$ cat src/rtl/blink_sequencer.sv
// rtl/blink_sequencer.sv - LED pattern sequencer: tick prescaler plus off/on/blink/burst FSM
// Outputs are all registered; led feeds the downstream LED flop.
module blink_sequencer #(
  parameter int DIV   = 12000000,
  parameter int CNT_W = 24,
  parameter int BURST = 3,
  parameter int PAUSE = 4
) (
  input  logic       clk,
  input  logic       rst,
  input  logic       en,
  input  logic [1:0] mode,
  output logic       led,
  output logic       tick,
  output logic       burst_done
);

  localparam int BW = $clog2(BURST + 1);
  localparam int PW = (PAUSE > 1) ? $clog2(PAUSE) : 1;
  localparam logic [CNT_W-1:0] CNT_MAX   = CNT_W'(DIV - 1);
  localparam logic [BW-1:0]    BURST_MAX = BW'(BURST);
  localparam logic [PW-1:0]    PAUSE_MAX = PW'(PAUSE - 1);

  typedef enum logic [2:0] {
    IDLE   = 3'd0,
    HOLD   = 3'd1,
    ON_PH  = 3'd2,
    OFF_PH = 3'd3,
    PAUSE_ST = 3'd4
  } state_t;

  logic [CNT_W-1:0] cnt;
  logic [1:0]       mode_q;
  state_t           state, state_d;
  logic [BW-1:0]    bcnt, bcnt_d;
  logic [PW-1:0]    pcnt, pcnt_d;
  logic             led_d, bdone_d;
  logic             mode_chg;

  always_ff @(posedge clk or negedge rst) begin
    if (!rst) begin
      cnt    <= '0;
      tick   <= 1'b0;
      mode_q <= 2'b00;
    end else begin
      mode_q <= mode;
      if (en) begin
        if (cnt == CNT_MAX) begin
          cnt  <= '0;
          tick <= 1'b1;
        end else begin
          cnt  <= cnt + 1'b1;
          tick <= 1'b0;
        end
      end else begin
        cnt  <= '0;
        tick <= 1'b0;
      end
    end
  end

  always_ff @(posedge clk or negedge rst) begin
    if (!rst) begin
      state      <= IDLE;
      bcnt       <= '0;
      pcnt       <= '0;
      led        <= 1'b0;
      burst_done <= 1'b0;
    end else begin
      state      <= state_d;
      bcnt       <= bcnt_d;
      pcnt       <= pcnt_d;
      led        <= led_d;
      burst_done <= bdone_d;
    end
  end

  // A mode change wins over a coincident tick; the FSM only consumes ticks in a stable mode.
  always_comb begin
    state_d  = state;
    bcnt_d   = bcnt;
    pcnt_d   = pcnt;
    led_d    = led;
    bdone_d  = 1'b0;
    mode_chg = (mode != mode_q);
    if (mode_chg) begin
      bcnt_d = '0;
      pcnt_d = '0;
      case (mode)
        2'b00: begin
          state_d = IDLE;
          led_d   = 1'b0;
        end
        2'b01: begin
          state_d = HOLD;
          led_d   = 1'b1;
        end
        default: begin
          state_d = ON_PH;
          led_d   = 1'b1;
        end
      endcase
    end else if (tick && en) begin
      case (state)
        ON_PH: begin
          state_d = OFF_PH;
          led_d   = 1'b0;
          if (mode_q == 2'b11) bcnt_d = bcnt + 1'b1;
        end
        OFF_PH: begin
          if (mode_q == 2'b11 && bcnt == BURST_MAX) begin
            state_d = PAUSE_ST;
            pcnt_d  = '0;
            bdone_d = 1'b1;
            led_d   = 1'b0;
          end else begin
            state_d = ON_PH;
            led_d   = 1'b1;
          end
        end
        PAUSE_ST: begin
          if (pcnt == PAUSE_MAX) begin
            state_d = ON_PH;
            bcnt_d  = '0;
            led_d   = 1'b1;
          end else begin
            pcnt_d = pcnt + 1'b1;
            led_d  = 1'b0;
          end
        end
        default: ;
      endcase
    end
  end

endmodule

$ cat config.mk
export PLATFORM = ihp-sg13g2
export DESIGN_NAME = blink_sequencer
export DESIGN_NICKNAME = d
export VERILOG_FILES = /design/src/rtl/blink_sequencer.sv
export SDC_FILE = /design/constraint.sdc
export NUM_CORES = 1
export LEC_CHECK = 0
export BUFFER_PORTS_ARGS = -buffer_cell sg13g2_buf_2
export CORE_UTILIZATION = 60
export CTS_CLUSTER_SIZE = 5
export DETAILED_ROUTE_END_ITERATION = 7
export HOLD_SLACK_MARGIN = 0.1
export PLACE_DENSITY = 0.9
export SLEW_MARGIN = 25
export SYNTH_ARGS = -nofsm -noshare
export SYNTH_HDL_FRONTEND = slang
export SYNTH_SLANG_ARGS = --single-unit
export TNS_END_PERCENT = 20
$ cat constraint.sdc
create_clock -name clk -period 1.4 [get_ports clk]
set_input_delay 0.28 -clock clk [delete_from_list [all_inputs] [get_ports clk]]
set_output_delay 0.28 -clock clk [all_outputs]
set_load 0.02 [all_outputs]
$ cat ihp-sg13g2_excerpts/config.mk
# From ihp-sg13g2/config.mk (excerpt)
# The design's config.mk overrides what is set with ?=.
export DONT_USE_CELLS += \
sg13g2_lgcp_1 \
sg13g2_sighold \
sg13g2_slgcp_1 \
sg13g2_dfrbp_2
export IO_PLACER_V ?= Metal2
export IO_PLACER_H ?= Metal3
export MIN_ROUTING_LAYER    ?= Metal2
export MAX_ROUTING_LAYER    ?= Metal5
$ cat ihp-sg13g2_excerpts/tech.lef
# From ihp-sg13g2/lef/sg13g2_tech.lef (excerpt)
LAYER Metal2
  TYPE ROUTING ;
  DIRECTION VERTICAL ;
  PITCH 0.48 ;
  WIDTH 0.20 ;
END Metal2
LAYER Metal3
  TYPE ROUTING ;
  DIRECTION HORIZONTAL ;
  PITCH 0.42 ;
  WIDTH 0.20 ;
END Metal3
LAYER Metal4
  TYPE ROUTING ;
  DIRECTION VERTICAL ;
  PITCH 0.48 ;
  WIDTH 0.20 ;
END Metal4
LAYER Metal5
  TYPE ROUTING ;
  DIRECTION HORIZONTAL ;
  PITCH 0.42 ;
  WIDTH 0.20 ;
END Metal5
# From ihp-sg13g2/lef/sg13g2_stdcell.lef (excerpt)
SITE CoreSite
  CLASS CORE ;
  SIZE 0.48 BY 3.78 ;
END CoreSite
$ cat ihp-sg13g2_excerpts/setRC.tcl
# From ihp-sg13g2/setRC.tcl (excerpt)
# kohm/um and pF/um, for estimates until the routed wires are extracted.
set_layer_rc -layer Metal2 -resistance 2.53519E-03 -capacitance 1.69121E-04
set_layer_rc -layer Metal3 -resistance 1.54329E-03 -capacitance 1.82832E-04
set_layer_rc -layer Metal4 -resistance 6.31424E-04 -capacitance 1.66454E-04
set_layer_rc -layer Metal5 -resistance 6.84051E-04 -capacitance 8.57431E-05
set_wire_rc -signal -resistance 2.07259E-03 -capacitance 1.73072E-04
set_wire_rc -clock -resistance 2.48603E-03 -capacitance 1.44812E-04
$ cat ihp-sg13g2_excerpts/cells.lib
/* Parts of the Liberty data used for synthesis and timing (excerpt, values as in the source).
   Cells: for some kinds of gate, the type with the most total area after synthesis of run 1. Some
   cells of the worst setup path after layout of run 1 are included. Some of that path's arcs have
   their delay table, with only the index points near the path's slews and loads. Of an arc's
   conditions, only those that set its delay on the path are kept. Other cells, attributes and
   tables are omitted. */
/* ihp-sg13g2/lib/sg13g2_stdcell_typ_1p20V_25C.lib */
library (sg13g2_stdcell_typ_1p20V_25C) {
  delay_model : table_lookup;
  capacitive_load_unit (1,pf);
  leakage_power_unit : "1pW";
  time_unit : "1ns";
  voltage_unit : "1V";
  input_threshold_pct_fall : 50;
  input_threshold_pct_rise : 50;
  nom_temperature : 25;
  nom_voltage : 1.2;
  output_threshold_pct_fall : 50;
  output_threshold_pct_rise : 50;
  slew_lower_threshold_pct_fall : 20;
  slew_lower_threshold_pct_rise : 20;
  slew_upper_threshold_pct_fall : 80;
  slew_upper_threshold_pct_rise : 80;
  operating_conditions (sg13g2_stdcell_typ_1p20V_25C) {
    process : 1;
    temperature : 25;
    voltage : 1.2;
  }
  lu_table_template (TIMING_DELAY_7x7ds1) {
    variable_1 : input_net_transition;
    variable_2 : total_output_net_capacitance;
  }
  cell (sg13g2_and2_1) {
    area : 9.072;
    pin (X) {
      direction : "output";
      function : "(A*B)";
      timing () {
        related_pin : "A";
        timing_sense : positive_unate;
        timing_type : combinational;
        cell_rise (TIMING_DELAY_7x7ds1) {
          index_1 ("0.0186, 0.0966, 0.174");
          index_2 ("0.0234, 0.039");
          values ( \
            "0.135082, 0.178785", \
            "0.168245, 0.211872", \
            "0.190195, 0.234048" \
          );
        }
      }
    }
    pin (A) {
      direction : "input";
      capacitance : 0.00254256;
    }
    pin (B) {
      direction : "input";
      capacitance : 0.00253612;
    }
  }
  cell (sg13g2_and4_1) {
    area : 14.5152;
    pin (X) {
      direction : "output";
      function : "(A*B*C*D)";
      timing () {
        related_pin : "C";
        timing_sense : positive_unate;
        timing_type : combinational;
        cell_rise (TIMING_DELAY_7x7ds1) {
          index_1 ("0.0186, 0.0966, 0.174");
          index_2 ("0.001, 0.0234, 0.039");
          values ( \
            "0.135677, 0.218892, 0.264012", \
            "0.163985, 0.247489, 0.292928", \
            "0.185561, 0.270213, 0.315775" \
          );
        }
      }
    }
    pin (A) {
      direction : "input";
      capacitance : 0.00236977;
    }
    pin (B) {
      direction : "input";
      capacitance : 0.00249579;
    }
    pin (C) {
      direction : "input";
      capacitance : 0.00249119;
    }
    pin (D) {
      direction : "input";
      capacitance : 0.00249915;
    }
  }
  cell (sg13g2_dfrbpq_1) {
    area : 48.9888;
    cell_leakage_power : 510.516;
    pin (Q) {
      direction : "output";
      function : "IQ";
      timing () {
        related_pin : "CLK";
        timing_sense : non_unate;
        timing_type : rising_edge;
        cell_rise (TIMING_DELAY_7x7ds1) {
          index_1 ("0.0186, 0.0966, 0.174");
          index_2 ("0.0234, 0.039");
          values ( \
            "0.221556, 0.264872", \
            "0.259702, 0.303134", \
            "0.28525, 0.328671" \
          );
        }
      }
    }
    pin (CLK) {
      direction : "input";
      capacitance : 0.00276968;
    }
    pin (D) {
      direction : "input";
      capacitance : 0.00141962;
    }
    pin (RESET_B) {
      direction : "input";
      capacitance : 0.00508666;
    }
    ff (IQ,IQN) {
      clear : "RESET_B'";
      clocked_on : "CLK";
      next_state : "D";
    }
  }
  cell (sg13g2_mux2_1) {
    area : 18.144;
    cell_leakage_power : 246.339;
    pin (X) {
      direction : "output";
      function : "(!S*A0)+(S*A1)";
      timing () {
        related_pin : "S";
        timing_sense : negative_unate;
        timing_type : combinational;
        when : "(A0 * !A1)";
        cell_fall (TIMING_DELAY_7x7ds1) {
          index_1 ("0.0186, 0.0966");
          index_2 ("0.001, 0.0234");
          values ( \
            "0.138607, 0.204684", \
            "0.171992, 0.237997" \
          );
        }
      }
    }
    pin (A0) {
      direction : "input";
      capacitance : 0.00278055;
    }
    pin (A1) {
      direction : "input";
      capacitance : 0.00288461;
    }
    pin (S) {
      direction : "input";
      capacitance : 0.00505031;
    }
  }
  cell (sg13g2_nand4_1) {
    area : 10.8864;
    pin (Y) {
      direction : "output";
      function : "!(A*B*C*D)";
      timing () {
        related_pin : "D";
        timing_sense : negative_unate;
        timing_type : combinational;
        cell_fall (TIMING_DELAY_7x7ds1) {
          index_1 ("0.0966, 0.174");
          index_2 ("0.001, 0.0234");
          values ( \
            "0.108794, 0.289985", \
            "0.1265, 0.313436" \
          );
        }
      }
    }
    pin (A) {
      direction : "input";
      capacitance : 0.00287103;
    }
    pin (B) {
      direction : "input";
      capacitance : 0.00301034;
    }
    pin (C) {
      direction : "input";
      capacitance : 0.00302907;
    }
    pin (D) {
      direction : "input";
      capacitance : 0.00299934;
    }
  }
  cell (sg13g2_nor2_1) {
    area : 7.2576;
    cell_leakage_power : 82.9235;
    pin (Y) {
      direction : "output";
      function : "!(A+B)";
    }
    pin (A) {
      direction : "input";
      capacitance : 0.00304068;
    }
    pin (B) {
      direction : "input";
      capacitance : 0.00291906;
    }
  }
  cell (sg13g2_nor2_2) {
    area : 10.8864;
    pin (Y) {
      direction : "output";
      function : "!(A+B)";
      timing () {
        related_pin : "B";
        timing_sense : negative_unate;
        timing_type : combinational;
        cell_rise (TIMING_DELAY_7x7ds1) {
          index_1 ("0.0966, 0.174, 0.3294");
          index_2 ("0.001, 0.0234, 0.039");
          values ( \
            "0.0515849, 0.133242, 0.179925", \
            "0.062146, 0.161613, 0.212425", \
            "0.0767924, 0.204997, 0.266687" \
          );
        }
      }
    }
    pin (A) {
      direction : "input";
      capacitance : 0.00580332;
    }
    pin (B) {
      direction : "input";
      capacitance : 0.00560432;
    }
  }
  cell (sg13g2_xor2_1) {
    area : 14.5152;
    cell_leakage_power : 184.817;
    pin (X) {
      direction : "output";
      function : "(A^B)";
    }
    pin (A) {
      direction : "input";
      capacitance : 0.00574527;
    }
    pin (B) {
      direction : "input";
      capacitance : 0.00513561;
    }
  }
}
After elaboration in Yosys (flattened, before gate mapping):

Cells that the tools add are included.

* memories kept: 0
* register bits: 36
* bits in latches: 0
* ROM bits: 0
* memory bits (writable): 0
* input port bits: 5

* reductions and logical operators: 11
* bitwise operators: 0
* muxes and demuxes: 30
* divide/modulo/power cells: 0
* multiply operators: 0
* order comparisons: 0
* equal/unequal tests: 13
* add/subtract/negate cells: 3
* shift operators: 0

Operators by type and width (count)
* two-way mux 24 bit: 2
* adder 24 x 1 -> 24 bit, second input constant: 1
* == test 24 bit, second input constant: 1
* two-way mux 2 bit: 8
* two-way mux 3 bit: 4
* inequality test 3 bit, second input constant: 4
* case mux 2 bit (2 select lines): 3
* two-way mux 1 bit: 11
* case mux 3 bit (3 select lines): 1
* AND reduction 4 bit: 2
* == test 2 bit, second input constant: 3
* == test 3 x 2 -> 1 bit, second input constant: 2
* nonzero test 3 bit: 2
* adder 2 x 1 -> 2 bit, second input constant: 2
* nonzero test 4 bit: 1
* == test 3 bit, second input constant: 1
* case mux 1 bit (3 select lines): 1
* AND reduction 3 bit: 1
* == test 2 x 1 -> 1 bit, second input constant: 1
* logical AND 1 bit: 2
* zero test 2 bit: 1
* inequality test 2 bit: 1
* AND reduction 2 bit: 1
* nonzero test 2 bit: 1

Depth between registers and ports, before layout:

Gate-level depths: netlist of run 1.

* depth in word-level cells: 6
* depth in mapped cells: 7
* gate-level depth less buffers: 5

Worst setup path before layout of run 1:

Ideal clock, no wire load.

* kind: reg-to-reg
* start point: reg cnt[0]
* end point: reg cnt[22]
* setup time: 0.122 ns
* arrival time: 1.081 ns
* period minus slack after synthesis: 1.202 ns
* slack: 0.198 ns
* path buffers: 0
* stages on the path, launching flop included: 6
* path through: dfrbpq_1 > nand4_1 > nor3_2 > nand4_1 > nor2_2 > mux2_1

* cells in the longest elaborated chain, start to end: 3

Ends and longest elaborated chain
* start: declaration: line 32 `logic [CNT_W-1:0] cnt;`
* start signal: assignment: line 52 `cnt <= cnt + 1'b1;`
* adder 24 x 1 -> 24 bit or == test 24 bit (tied branches): line 52, 48
* two-way mux 24 bit (*): line 48 `if (cnt == CNT_MAX) begin`
* two-way mux 24 bit (*): line 47 `if (en) begin`

Every way passes the cells marked *; elsewhere a longest branch is shown, timed or not.
A chain may end at the register's enable or synchronous reset.

Worst setup path after layout of run 1:

* start point: reg cnt[8]
* end point: reg cnt[22]

Same word-level chain as after synthesis.

Cells and area after synthesis of run 1, for the excerpt's cell types:

Instances and area
* dfrbpq_1: count 36, area of all instances 1763.6 sq um
* xor2_1: count 16, area of all instances 232.2 sq um
* nor2_1: count 30, area of all instances 217.7 sq um
* mux2_1: count 6, area of all instances 108.9 sq um
* nand4_1: count 10, area of all instances 108.9 sq um
* and2_1: count 7, area of all instances 63.5 sq um
* and4_1: count 3, area of all instances 43.5 sq um
* nor2_2: count 1, area of all instances 10.9 sq um
* other types (21): count 76, area of all instances 723.9 sq um
* all cells: count 185, area of all instances 3273.1 sq um

Worst setup path after layout of run 1, arc by arc:

Loads are pin plus wire capacitance. Wire resistance can move a delay away from a plain table lookup.

* kind: reg-to-reg
* launch clock arrival: 0.2175 ns

Arc by arc
* dfrbpq_1: pins CLK -> Q, transitions rise -> rise, wire delay to the input 0.0000 ns, input transition 0.0397 ns, fanout 5, output load 0.0262 pF, arc delay 0.2394 ns, arrival at the output 0.4569 ns
* and2_1: pins A -> X, transitions rise -> rise, wire delay to the input 0.0003 ns, input transition 0.1121 ns, fanout 6, output load 0.0251 pF, arc delay 0.1773 ns, arrival at the output 0.6345 ns
* and4_1: pins C -> X, transitions rise -> rise, wire delay to the input 0.0002 ns, input transition 0.1102 ns, fanout 7, output load 0.0308 pF, arc delay 0.2728 ns, arrival at the output 0.9075 ns
* nand4_1: pins D -> Y, transitions rise -> fall, wire delay to the input 0.0002 ns, input transition 0.1414 ns, fanout 2, output load 0.0157 pF, arc delay 0.2398 ns, arrival at the output 1.1474 ns
* nor2_2: pins B -> Y, transitions fall -> rise, wire delay to the input 0.0003 ns, input transition 0.2067 ns, fanout 1, output load 0.0067 pF, arc delay 0.0921 ns, arrival at the output 1.2398 ns
* mux2_1: pins S -> X, transitions rise -> fall, wire delay to the input 0.0001 ns, input transition 0.0744 ns, fanout 1, output load 0.0040 pF, arc delay 0.1714 ns, arrival at the output 1.4113 ns

* arrival time: 1.4114 ns
* required time: 1.5016 ns
* slack: 0.0902 ns

==> results of run 1 <==
-- layout make-up --
cell class,instances,area (um^2),share of cell area
sequential,36,1760,0.499
multi-input combinational,136,1410,0.400
timing repair buffer,20,160,0.0452
clock inverter,4,21.8,0.00617
inverter,8,43.5,0.0123
clock buffer,9,131,0.0370
-- Yosys cell counts, types with 3 or more instances --
master    number  area share
dfrbpq_1      36        0.54
nor3_1         5       0.014
xor2_1        16       0.071
nand2b_1       5       0.014
nand4_1       10       0.033
and2_1         7       0.019
nand2_1       10       0.022
mux2_1         6       0.033
nor4_1         3       0.010
nor2_1        30       0.067
nand3_1        7       0.019
nor2b_1        3      0.0083
a21oi_1        4       0.011
xnor2_1        7       0.031
inv_1          8       0.013
o21ai_1        9       0.025
and4_1         3       0.013
buf_1          3      0.0067
-- through the flow --
| step | instance area [um^2] | power [mW] |
|---|---|---|
| 2_1_floorplan | 3270 | 1.52 |
| 3_3_place_gp | 3380 | 1.55 |
| 3_5_place_dp | 3380 | 1.57 |
| 4_1_cts | 3530 | 2.04 |
| 5_1_grt | 3530 | 2.09 |
| 6_report | 3530 | 2.03 |
-- worst max-delay path, stage by stage (launching register included) --
cell      delay, ns
dfrbpq_1       0.24
and2_1         0.18
and4_1         0.27
nand4_1        0.24
nor2_2         0.09
mux2_1         0.17
-- metal layers --
metal   vias to the layer above  wire length, um  GRT usage
Metal5                        -                0          0
Metal4                        0              315    0.00525
Metal3                       68             1910     0.0859
Metal2                      620             2650      0.174
Metal1                      708                -          -
-- power by group --
part           total [mW]  internal (mW)  switching [mW]
Combinational       0.109         0.0466          0.0622
Sequential           1.44           1.42          0.0185
Clock               0.478          0.244           0.235
Total                2.03           1.71           0.315
-- cell usage in the layout (no fill, tap or decap), types with 3 or more instances in the layout --
cell / count
a21oi_1: 4
and2_1: 7
and4_1: 3
buf_1: 12
buf_2: 8
buf_4: 9
dfrbpq_1: 36
inv_1: 12
mux2_1: 6
nand2_1: 10
nand2b_1: 5
nand3_1: 7
nand4_1: 10
nor2_1: 30
nor2b_1: 3
nor3_1: 5
nor4_1: 3
o21ai_1: 9
xnor2_1: 7
xor2_1: 16
-- logic make-up (layout without fill, tap and decap cells) --
logic type | after synthesis | after routing
AND/OR/NAND/NOR | 92 | 92
AO/OA/AOI/OAI | 15 | 15
XOR/XNOR | 23 | 23
flip-flops | 36 | 36
buffers and inverters | 13 | 41
multiplexers | 6 | 6
-- registers in the layout, indices dropped and copies added, names as in the netlist --
name,count
burst_done,1
tick,1
state,3
led,1
bcnt,2
cnt,24
mode_q,2
pcnt,2
-- worst paths after layout --
kind,from,endpoint,slack [ns]
min in group asynchronous,rst,cnt[23],0.29
setup / recovery,cnt[8],cnt[22],0.09
hold reg to reg,pcnt[1],pcnt[1],0.32
max in group asynchronous,rst,bcnt[0],0.82
setup reg to reg,cnt[8],cnt[22],0.09
hold / removal,mode[0],mode_q[0],0.18
==> out/metrics.csv, run 1 <==
metric,value,unit
status,finished clean,
share of cells above drive strength 1,0.0939,
clock buffer count from CTS,9,
Initial Utilization,0.621,
# hold bufs at CTS,0,
WL/cell,22.9,um
Crit Path Max Fanout,7,
Non-Filler Instances,213,
Rel. slew slack,0.914,
Cell Pwr Density,574,nW/um^2
drt drc,0,
post-synthesis compound-gate area fraction,0.0432,
Max IR drop VDD,4.23,mV
row count,19,
via/cell ratio,6.55,
Root Buffer,buf_4,
Worst Max-Slew Pin Slew,0.215,ns
Die H,109,um
Worst setup EP type,register,
Vias,1396,
max-fanout violation count,0,
post-CTS setup buffer count,0,
Die X,109,um
XOR/XNOR Fraction of Synth Area,0.102,
I/O Buffers,7,
area delta synth->final,7.87,%
placed cells,200,
post-route ant nets,0,
Sink Count,36,
# fillers,234,
Avg Inst Size Synth,17.7,um^2
most used flip-flop cell after synthesis,dfrbpq_1,
clock slew at reported path FFs,0.04,ns
fin. max-slew vios,0,
Seq cells post-synth,36,
NumNets Final,216,
# resized after CTS,0,
"Distinct cells, synth",29,
CP Class,reg2reg,
Worst Reg-to-Reg Cells,5,
ANT cells,0,
Max-Cap Viols,0,
Hold WC Path Type,in2reg,
Layout Skew,0.00701,ns
"Seq/Total Area, Yosys",0.539,
vias in the first global route,1422,
Cells after Synth,185,
Ys Warns,1,
f_max,763,MHz
Die ar.,11900,um^2
IO Pins,8,
CTS max path bufs,2,
Critical Path AT,1.41,ns
fin util,0.669,
Worst Hold Depth,1,
core area,5270,um^2
DR pass1 iterations,4,
Total GRT Usage,0.0630,
GRT overflow,0,
initial antenna violation count,0,
drt total wl,4870,um
syn nets,190,
Worst Path Required,1.50,ns
largest family of logic cells by synthesized area,simple AND/OR/NAND/NOR gates,
post-layout minimum cycle time,1.31,ns
later-pin clock latency in the skew report,0.22,ns
Iter 0 DRT Violations,98,
simple-gate share of the synthesized area,0.253,
largest net degree at the start of global routing,9,
final setup margin,0.0902,ns
dpl hpwl,3700,um
synthesized area,3270,um^2
final setup TNS,0,ns
fin crit share,0.936,
CTS tree,done,
RSZ-0062 raised after global routing,false,
Final GP Congestion,0.469,
Worst setup SP type,register,
first-pass GRT wire length,8370,um
final hold vios,0,
Min Hold Slack,0.182,ns
n_taps,0,
dpl ws,0.109,ns
H-tree depth,3,
Final setup viols,0,
leak pwr,129,nW
multiplexer share of the synthesized area,0.0333,
Note: power is estimated with default switching activity, not from simulation.
==> run 2, diff against run 1 <==
--- a/config.mk
+++ b/config.mk
@@ -10,7 +10,7 @@
 export CTS_CLUSTER_SIZE = 5
 export DETAILED_ROUTE_END_ITERATION = 7
 export HOLD_SLACK_MARGIN = 0.1
-export PLACE_DENSITY = 0.9
+export PLACE_DENSITY_LB_ADDON = 0.1
 export SLEW_MARGIN = 25
 export SYNTH_ARGS = -nofsm -noshare
 export SYNTH_HDL_FRONTEND = slang
==> out/metrics.csv, run 2 (synthesis gave the netlist of run 1 again) <==
metric,value,unit,change
row count,19,,unchanged
CP Class,reg2reg,,
Cell Pwr Density,572,nW/um^2,-0.32%
Max IR drop VDD,5.25,mV,+24%
largest registers,"cnt: 24 flops, state: 3 flops",,
max-fanout violation count,0,,unchanged
Root Buffer,buf_4,,
register area,1760,um^2,unchanged
Max-Cap Viols,0,,unchanged
area delta synth->final,8.09,%,
Worst R2R End,cnt[22],,
NumNets Final,217,,+0.46%
max incr delay on CP,0.26,ns,about the same
WL Metal4,110,um,-65%
Hold Path End,mode_q[0],,
Placed Area,3380,um^2,unchanged
leak pwr,123,nW,-4.8%
via/cell ratio,6.25,,-4.7%
DR pass1 iterations,4,,unchanged
drt total wl,4450,um,-8.8%
Worst Reg-to-Reg Cells,5,,unchanged
core area,5270,um^2,unchanged
crit path max-delay cell type,and4_1,,
largest reg by FF count,cnt,,
IO Pins,8,,unchanged
post-route ant nets,0,,unchanged
CTS max path bufs,2,,unchanged
Metal3 WL,1900,um,-0.58%
Hold WC Path Type,in2reg,,
fin. max-slew vios,0,,unchanged
Largest register FFs,24,,unchanged
Worst setup EP type,register,,
"commonest non-fill, non-tap cells in the layout","dfrbpq_1 (36), nor2_1 (30), xor2_1 (16)",,
# fillers,256,,+9.4%
FF-to-FF setup slack,0.15,ns,+0.06 ns
n_taps,0,,unchanged
Hold Crit Start,mode[0],,
initial antenna violation count,0,,unchanged
ANT cells,0,,unchanged
Die ar.,11900,um^2,unchanged
Min Hold Slack,0.185,ns,+0.00272 ns
post-route cell area,3540,um^2,+0.21%
Vias,1337,,-4.2%
f_max,802,MHz,+5.0%
later-pin clock latency in the skew report,0.22,ns,about the same
drt drc,0,,unchanged
Sink Count,36,,unchanged
WL Metal2,2430,um,-8.0%
status,finished clean,,
Critical Path AT,1.35,ns,-0.06 ns
Rel. slew slack,0.913,,-0.00125
Crit Path Max Fanout,7,,unchanged
Layout Skew,0.00512,ns,-0.00189 ns
WL/cell,20.8,um,-9.2%
"commonest non-fill, non-tap cell in the layout",dfrbpq_1,,
H-tree depth,3,,unchanged
fin crit share,0.891,,-0.0449
Total GRT Usage,0.0565,,-0.00655
Initial Utilization,0.621,,unchanged
final setup margin,0.153,ns,+0.0628 ns
Worst Max-Slew Pin Slew,0.218,ns,+0.00314 ns
vias in the first global route,1360,,-4.4%
RSZ-0062 raised after global routing,false,,
final setup TNS,0,ns,unchanged
Worst Hold Depth,1,,unchanged
Worst Path Required,1.50,ns,about the same
largest net degree at the start of global routing,9,,unchanged
clock buffer count from CTS,9,,unchanged
multi-input combinational cell area,1410,um^2,unchanged
share of cells above drive strength 1,0.0935,,-0.000439
Worst setup SP type,register,,
Final GP Congestion,0.479,,+2.2%
GRT overflow,0,,unchanged
final hold vios,0,,unchanged
Iter 0 DRT Violations,56,,-43%
crit path cell chain,and2_1 -> and4_1 -> nand4_1 -> nor2_2 -> mux2_1,,
dpl hpwl,3330,um,-10%
dpl ws,0.164,ns,+0.0555 ns
total power,2.03,mW,-0.11%
post-layout minimum cycle time,1.25,ns,-0.0628 ns
Final setup viols,0,,unchanged
Die H,109,um,unchanged
RR Startpoint,cnt[8],,
first-pass GRT wire length,7670,um,-8.4%
CTS tree,done,,
Die X,109,um,unchanged
I/O Buffers,7,,unchanged
clock slew at reported path FFs,0.04,ns,about the same
run 2: cell count changes in the layout (fill, tap and decap cells not counted), sizes merged:
cell	previous run	this run
buf	29	30
run 2: metal layers:
layer | track usage | vias up | share of wire
Metal5 | 0 | - | 0
Metal4 | 0 | 0 | 0.025
Metal3 | 0.0859 | 29 | 0.43
Metal2 | 0.148 | 597 | 0.55
Metal1 | - | 711 | -
run 2: worst max path at each step:
stage,startpoint,to,slack [ns],depth (start not counted)
2_1_floorplan,cnt[0],cnt[22],0.20,5
3_3_place_gp,cnt[8],cnt[22],0.18,5
3_5_place_dp,cnt[0],cnt[18],0.16,6
4_1_cts,cnt[0],cnt[18],0.15,6
5_1_grt,cnt[0],cnt[18],0.0002,6
6_report,cnt[8],cnt[22],0.15,5
run 2: metrics by stage:
step | std cells | utilization
floorplan | 185 | -
global placement | 200 | 0.641
detailed placement | 200 | 0.641
CTS | 213 | 0.669
global route | 214 | 0.671
finish | 214 | 0.671
run 2: cell type report:
type / instances / share of cell area
flip-flops and latches: 36 / 0.498
multi-input cells: 136 / 0.399
repair buffers: 21 / 0.0472
clock buffers: 9 / 0.0369
inverters: 8 / 0.0123
clock inverters: 4 / 0.00615
run 2: where the power goes:
| group | internal, mW | switching (mW) | total, mW |
|---|---|---|---|
| clock | 0.244 | 0.232 | 0.476 |
| sequential | 1.42 | 0.0173 | 1.44 |
| combinational | 0.0474 | 0.0630 | 0.110 |
run 2: timing repair:
| action | in CTS | in global routing |
|---|---|---|
| hold buffers | 0 | 0 |
| endpoints found under the setup margin | 0 | 1 |
| setup buffers | 0 | 1 |
| hold endpoints to repair | 0 | 0 |
| resized for setup | 0 | 0 |
run 2: critical path, delay by kind of cell, from the launching register on:
| family | cells | cell delay (ns) |
|---|---|---|
| flip-flops | 1 | 0.23 |
| multiplexers | 1 | 0.16 |
| AND/OR/NAND/NOR | 4 | 0.74 |
==> run 3, diff against run 2 <==
--- a/config.mk
+++ b/config.mk
@@ -6,7 +6,7 @@
 export NUM_CORES = 1
 export LEC_CHECK = 0
 export BUFFER_PORTS_ARGS = -buffer_cell sg13g2_buf_2
-export CORE_UTILIZATION = 60
+export CORE_UTILIZATION = 50
 export CTS_CLUSTER_SIZE = 5
 export DETAILED_ROUTE_END_ITERATION = 7
 export HOLD_SLACK_MARGIN = 0.1
==> out/metrics.csv, run 3 (synthesis gave the netlist of run 1 again) <==
metric,value,unit,change
status,finished clean,,
Comb power frac,0.054,,about the same
Largest register FFs,24,,unchanged
share of cells above drive strength 1,0.0900,,-0.00341
sw frac,0.159,,+0.00491
dpl hpwl,3440,um,+3.5%
WL/cell,22.3,um,+7.2%
CTS tree,done,,
# fillers,349,,+36%
post-route ant nets,0,,unchanged
largest reg by FF count,cnt,,
row count,21,,+2
Die X,116,um,+6.5%
fin crit share,0.909,,+0.0179
initial antenna violation count,0,,unchanged
leak pwr,195,nW,+58%
n_taps,0,,unchanged
RSZ-0062 raised after global routing,false,,
Root Buffer,buf_4,,
GRT overflow,0,,unchanged
later-pin clock latency in the skew report,0.23,ns,about the same
Worst setup EP type,register,,
Worst Hold Depth,1,,unchanged
crit path cell chain,and2_1 -> and4_1 -> nand4_1 -> nor2_2 -> mux2_1,,
final hold vios,0,,unchanged
I/O Buffers,7,,unchanged
Reg power frac,0.707,,-0.004
area delta synth->final,7.37,%,
Max IR drop VDD,3.75,mV,-29%
NumNets Final,214,,-1.4%
post-layout minimum cycle time,1.27,ns,+0.0250 ns
CTS max path bufs,2,,unchanged
f_max,786,MHz,-2.0%
Total GRT Usage,0.0544,,-0.00209
Final GP Congestion,0.482,,+0.58%
Vias,1348,,+0.82%
fin. max-slew vios,0,,unchanged
H-tree depth,3,,unchanged
Max-Cap Viols,0,,unchanged
Hold WC Path Type,in2reg,,
"commonest non-fill, non-tap cells in the layout","dfrbpq_1 (36), nor2_1 (30), xor2_1 (16)",,
CP Class,reg2reg,,
Die H,116,um,+6.5%
IO Pins,8,,unchanged
final setup TNS,0,ns,unchanged
clock slew at reported path FFs,0.04,ns,about the same
Sink Count,36,,unchanged
clock power share,0.239,,+0.004
Worst Path Required,1.51,ns,about the same
"commonest non-fill, non-tap cell in the layout",dfrbpq_1,,
Worst Max-Slew Pin Slew,0.223,ns,+0.00519 ns
# hold bufs at CTS,0,,unchanged
Die ar.,13400,um^2,+13%
ANT cells,0,,unchanged
largest registers,"cnt: 24 flops, state: 3 flops",,
Worst Reg-to-Reg Cells,5,,unchanged
Layout Skew,0.00873,ns,+0.00361 ns
# resized after CTS,0,,unchanged
Power Internal,1.71,mW,about the same
drt total wl,4700,um,+5.7%
vias in the first global route,1321,,-2.9%
largest net degree at the start of global routing,9,,unchanged
first-pass GRT wire length,8070,um,+5.3%
P_sw,0.324,mW,+3.7%
fin util,0.549,,-0.122
Iter 0 DRT Violations,35,,-38%
Min Hold Slack,0.173,ns,-0.0116 ns
Worst setup SP type,register,,
via/cell ratio,6.39,,+2.3%
max incr delay on CP,0.27,ns,about the same
final setup margin,0.128,ns,-0.0250 ns
drt drc,0,,unchanged
Crit Path Max Fanout,7,,unchanged
Initial Utilization,0.511,,-0.109
post-CTS setup buffer count,0,,unchanged
max-fanout violation count,0,,unchanged
Rel. slew slack,0.911,,-0.00207
Critical Path AT,1.39,ns,+0.04 ns
Cell Pwr Density,579,nW/um^2,+1.2%
core area,6400,um^2,+21%
Final setup viols,0,,unchanged
DR pass1 iterations,4,,unchanged
crit path max-delay cell type,and4_1,,
clock buffer count from CTS,9,,unchanged
dpl ws,0.155,ns,-0.00954 ns
## run 3: worst paths after layout
path	start	endpoint	slack [ns]
min in group asynchronous	rst	cnt[16]	0.28
hold / removal	mode[0]	mode_q[0]	0.17
hold reg to reg	pcnt[1]	pcnt[1]	0.30
max in group asynchronous	rst	bcnt[0]	0.83
setup / recovery	cnt[8]	cnt[22]	0.13
setup reg to reg	cnt[8]	cnt[22]	0.13
## run 3: metrics by stage
step           instance area [um^2]  total power [mW]  std cells
2_1_floorplan                  3270              1.52        185
3_3_place_gp                   3360              1.56        198
3_5_place_dp                   3360              1.56        198
4_1_cts                        3510              2.05        211
5_1_grt                        3510              2.11        211
6_report                       3510              2.04        211
## run 3: layer usage
layer	track usage	vias up	wire length, um	part of all wire
Metal2	0.150	606	2600	0.55
Metal5	0	-	0	0
Metal4	0	0	151	0.032
Metal3	0.0775	31	1950	0.42
Metal1	-	711	-	-
## run 3: worst max-delay path: cells and delay by family, from the launching register on
kind / cells / cell delay [ns]
mux: 1 / 0.17
flops: 1 / 0.23
simple gates: 4 / 0.77
## run 3: cell type report
class / count / area, um^2 / area share
clock buffer: 9 / 131 / 0.0372
clock inverter: 4 / 21.8 / 0.00620
inverter: 8 / 43.5 / 0.0124
multi-input combinational: 136 / 1410 / 0.402
sequential: 36 / 1760 / 0.502
timing repair buffer: 18 / 143 / 0.0408
## run 3: power groups by stage
| stage | Clock (mW) | Combinational, mW | Sequential (mW) |
|---|---|---|---|
| 3_5_place_dp | 0 | 0.108 | 1.46 |
| 5_1_grt | 0.539 | 0.123 | 1.44 |
| 2_1_floorplan | 0 | 0.0664 | 1.45 |
| 3_3_place_gp | 0 | 0.106 | 1.45 |
| 6_report | 0.486 | 0.109 | 1.44 |
| 4_1_cts | 0.497 | 0.110 | 1.44 |
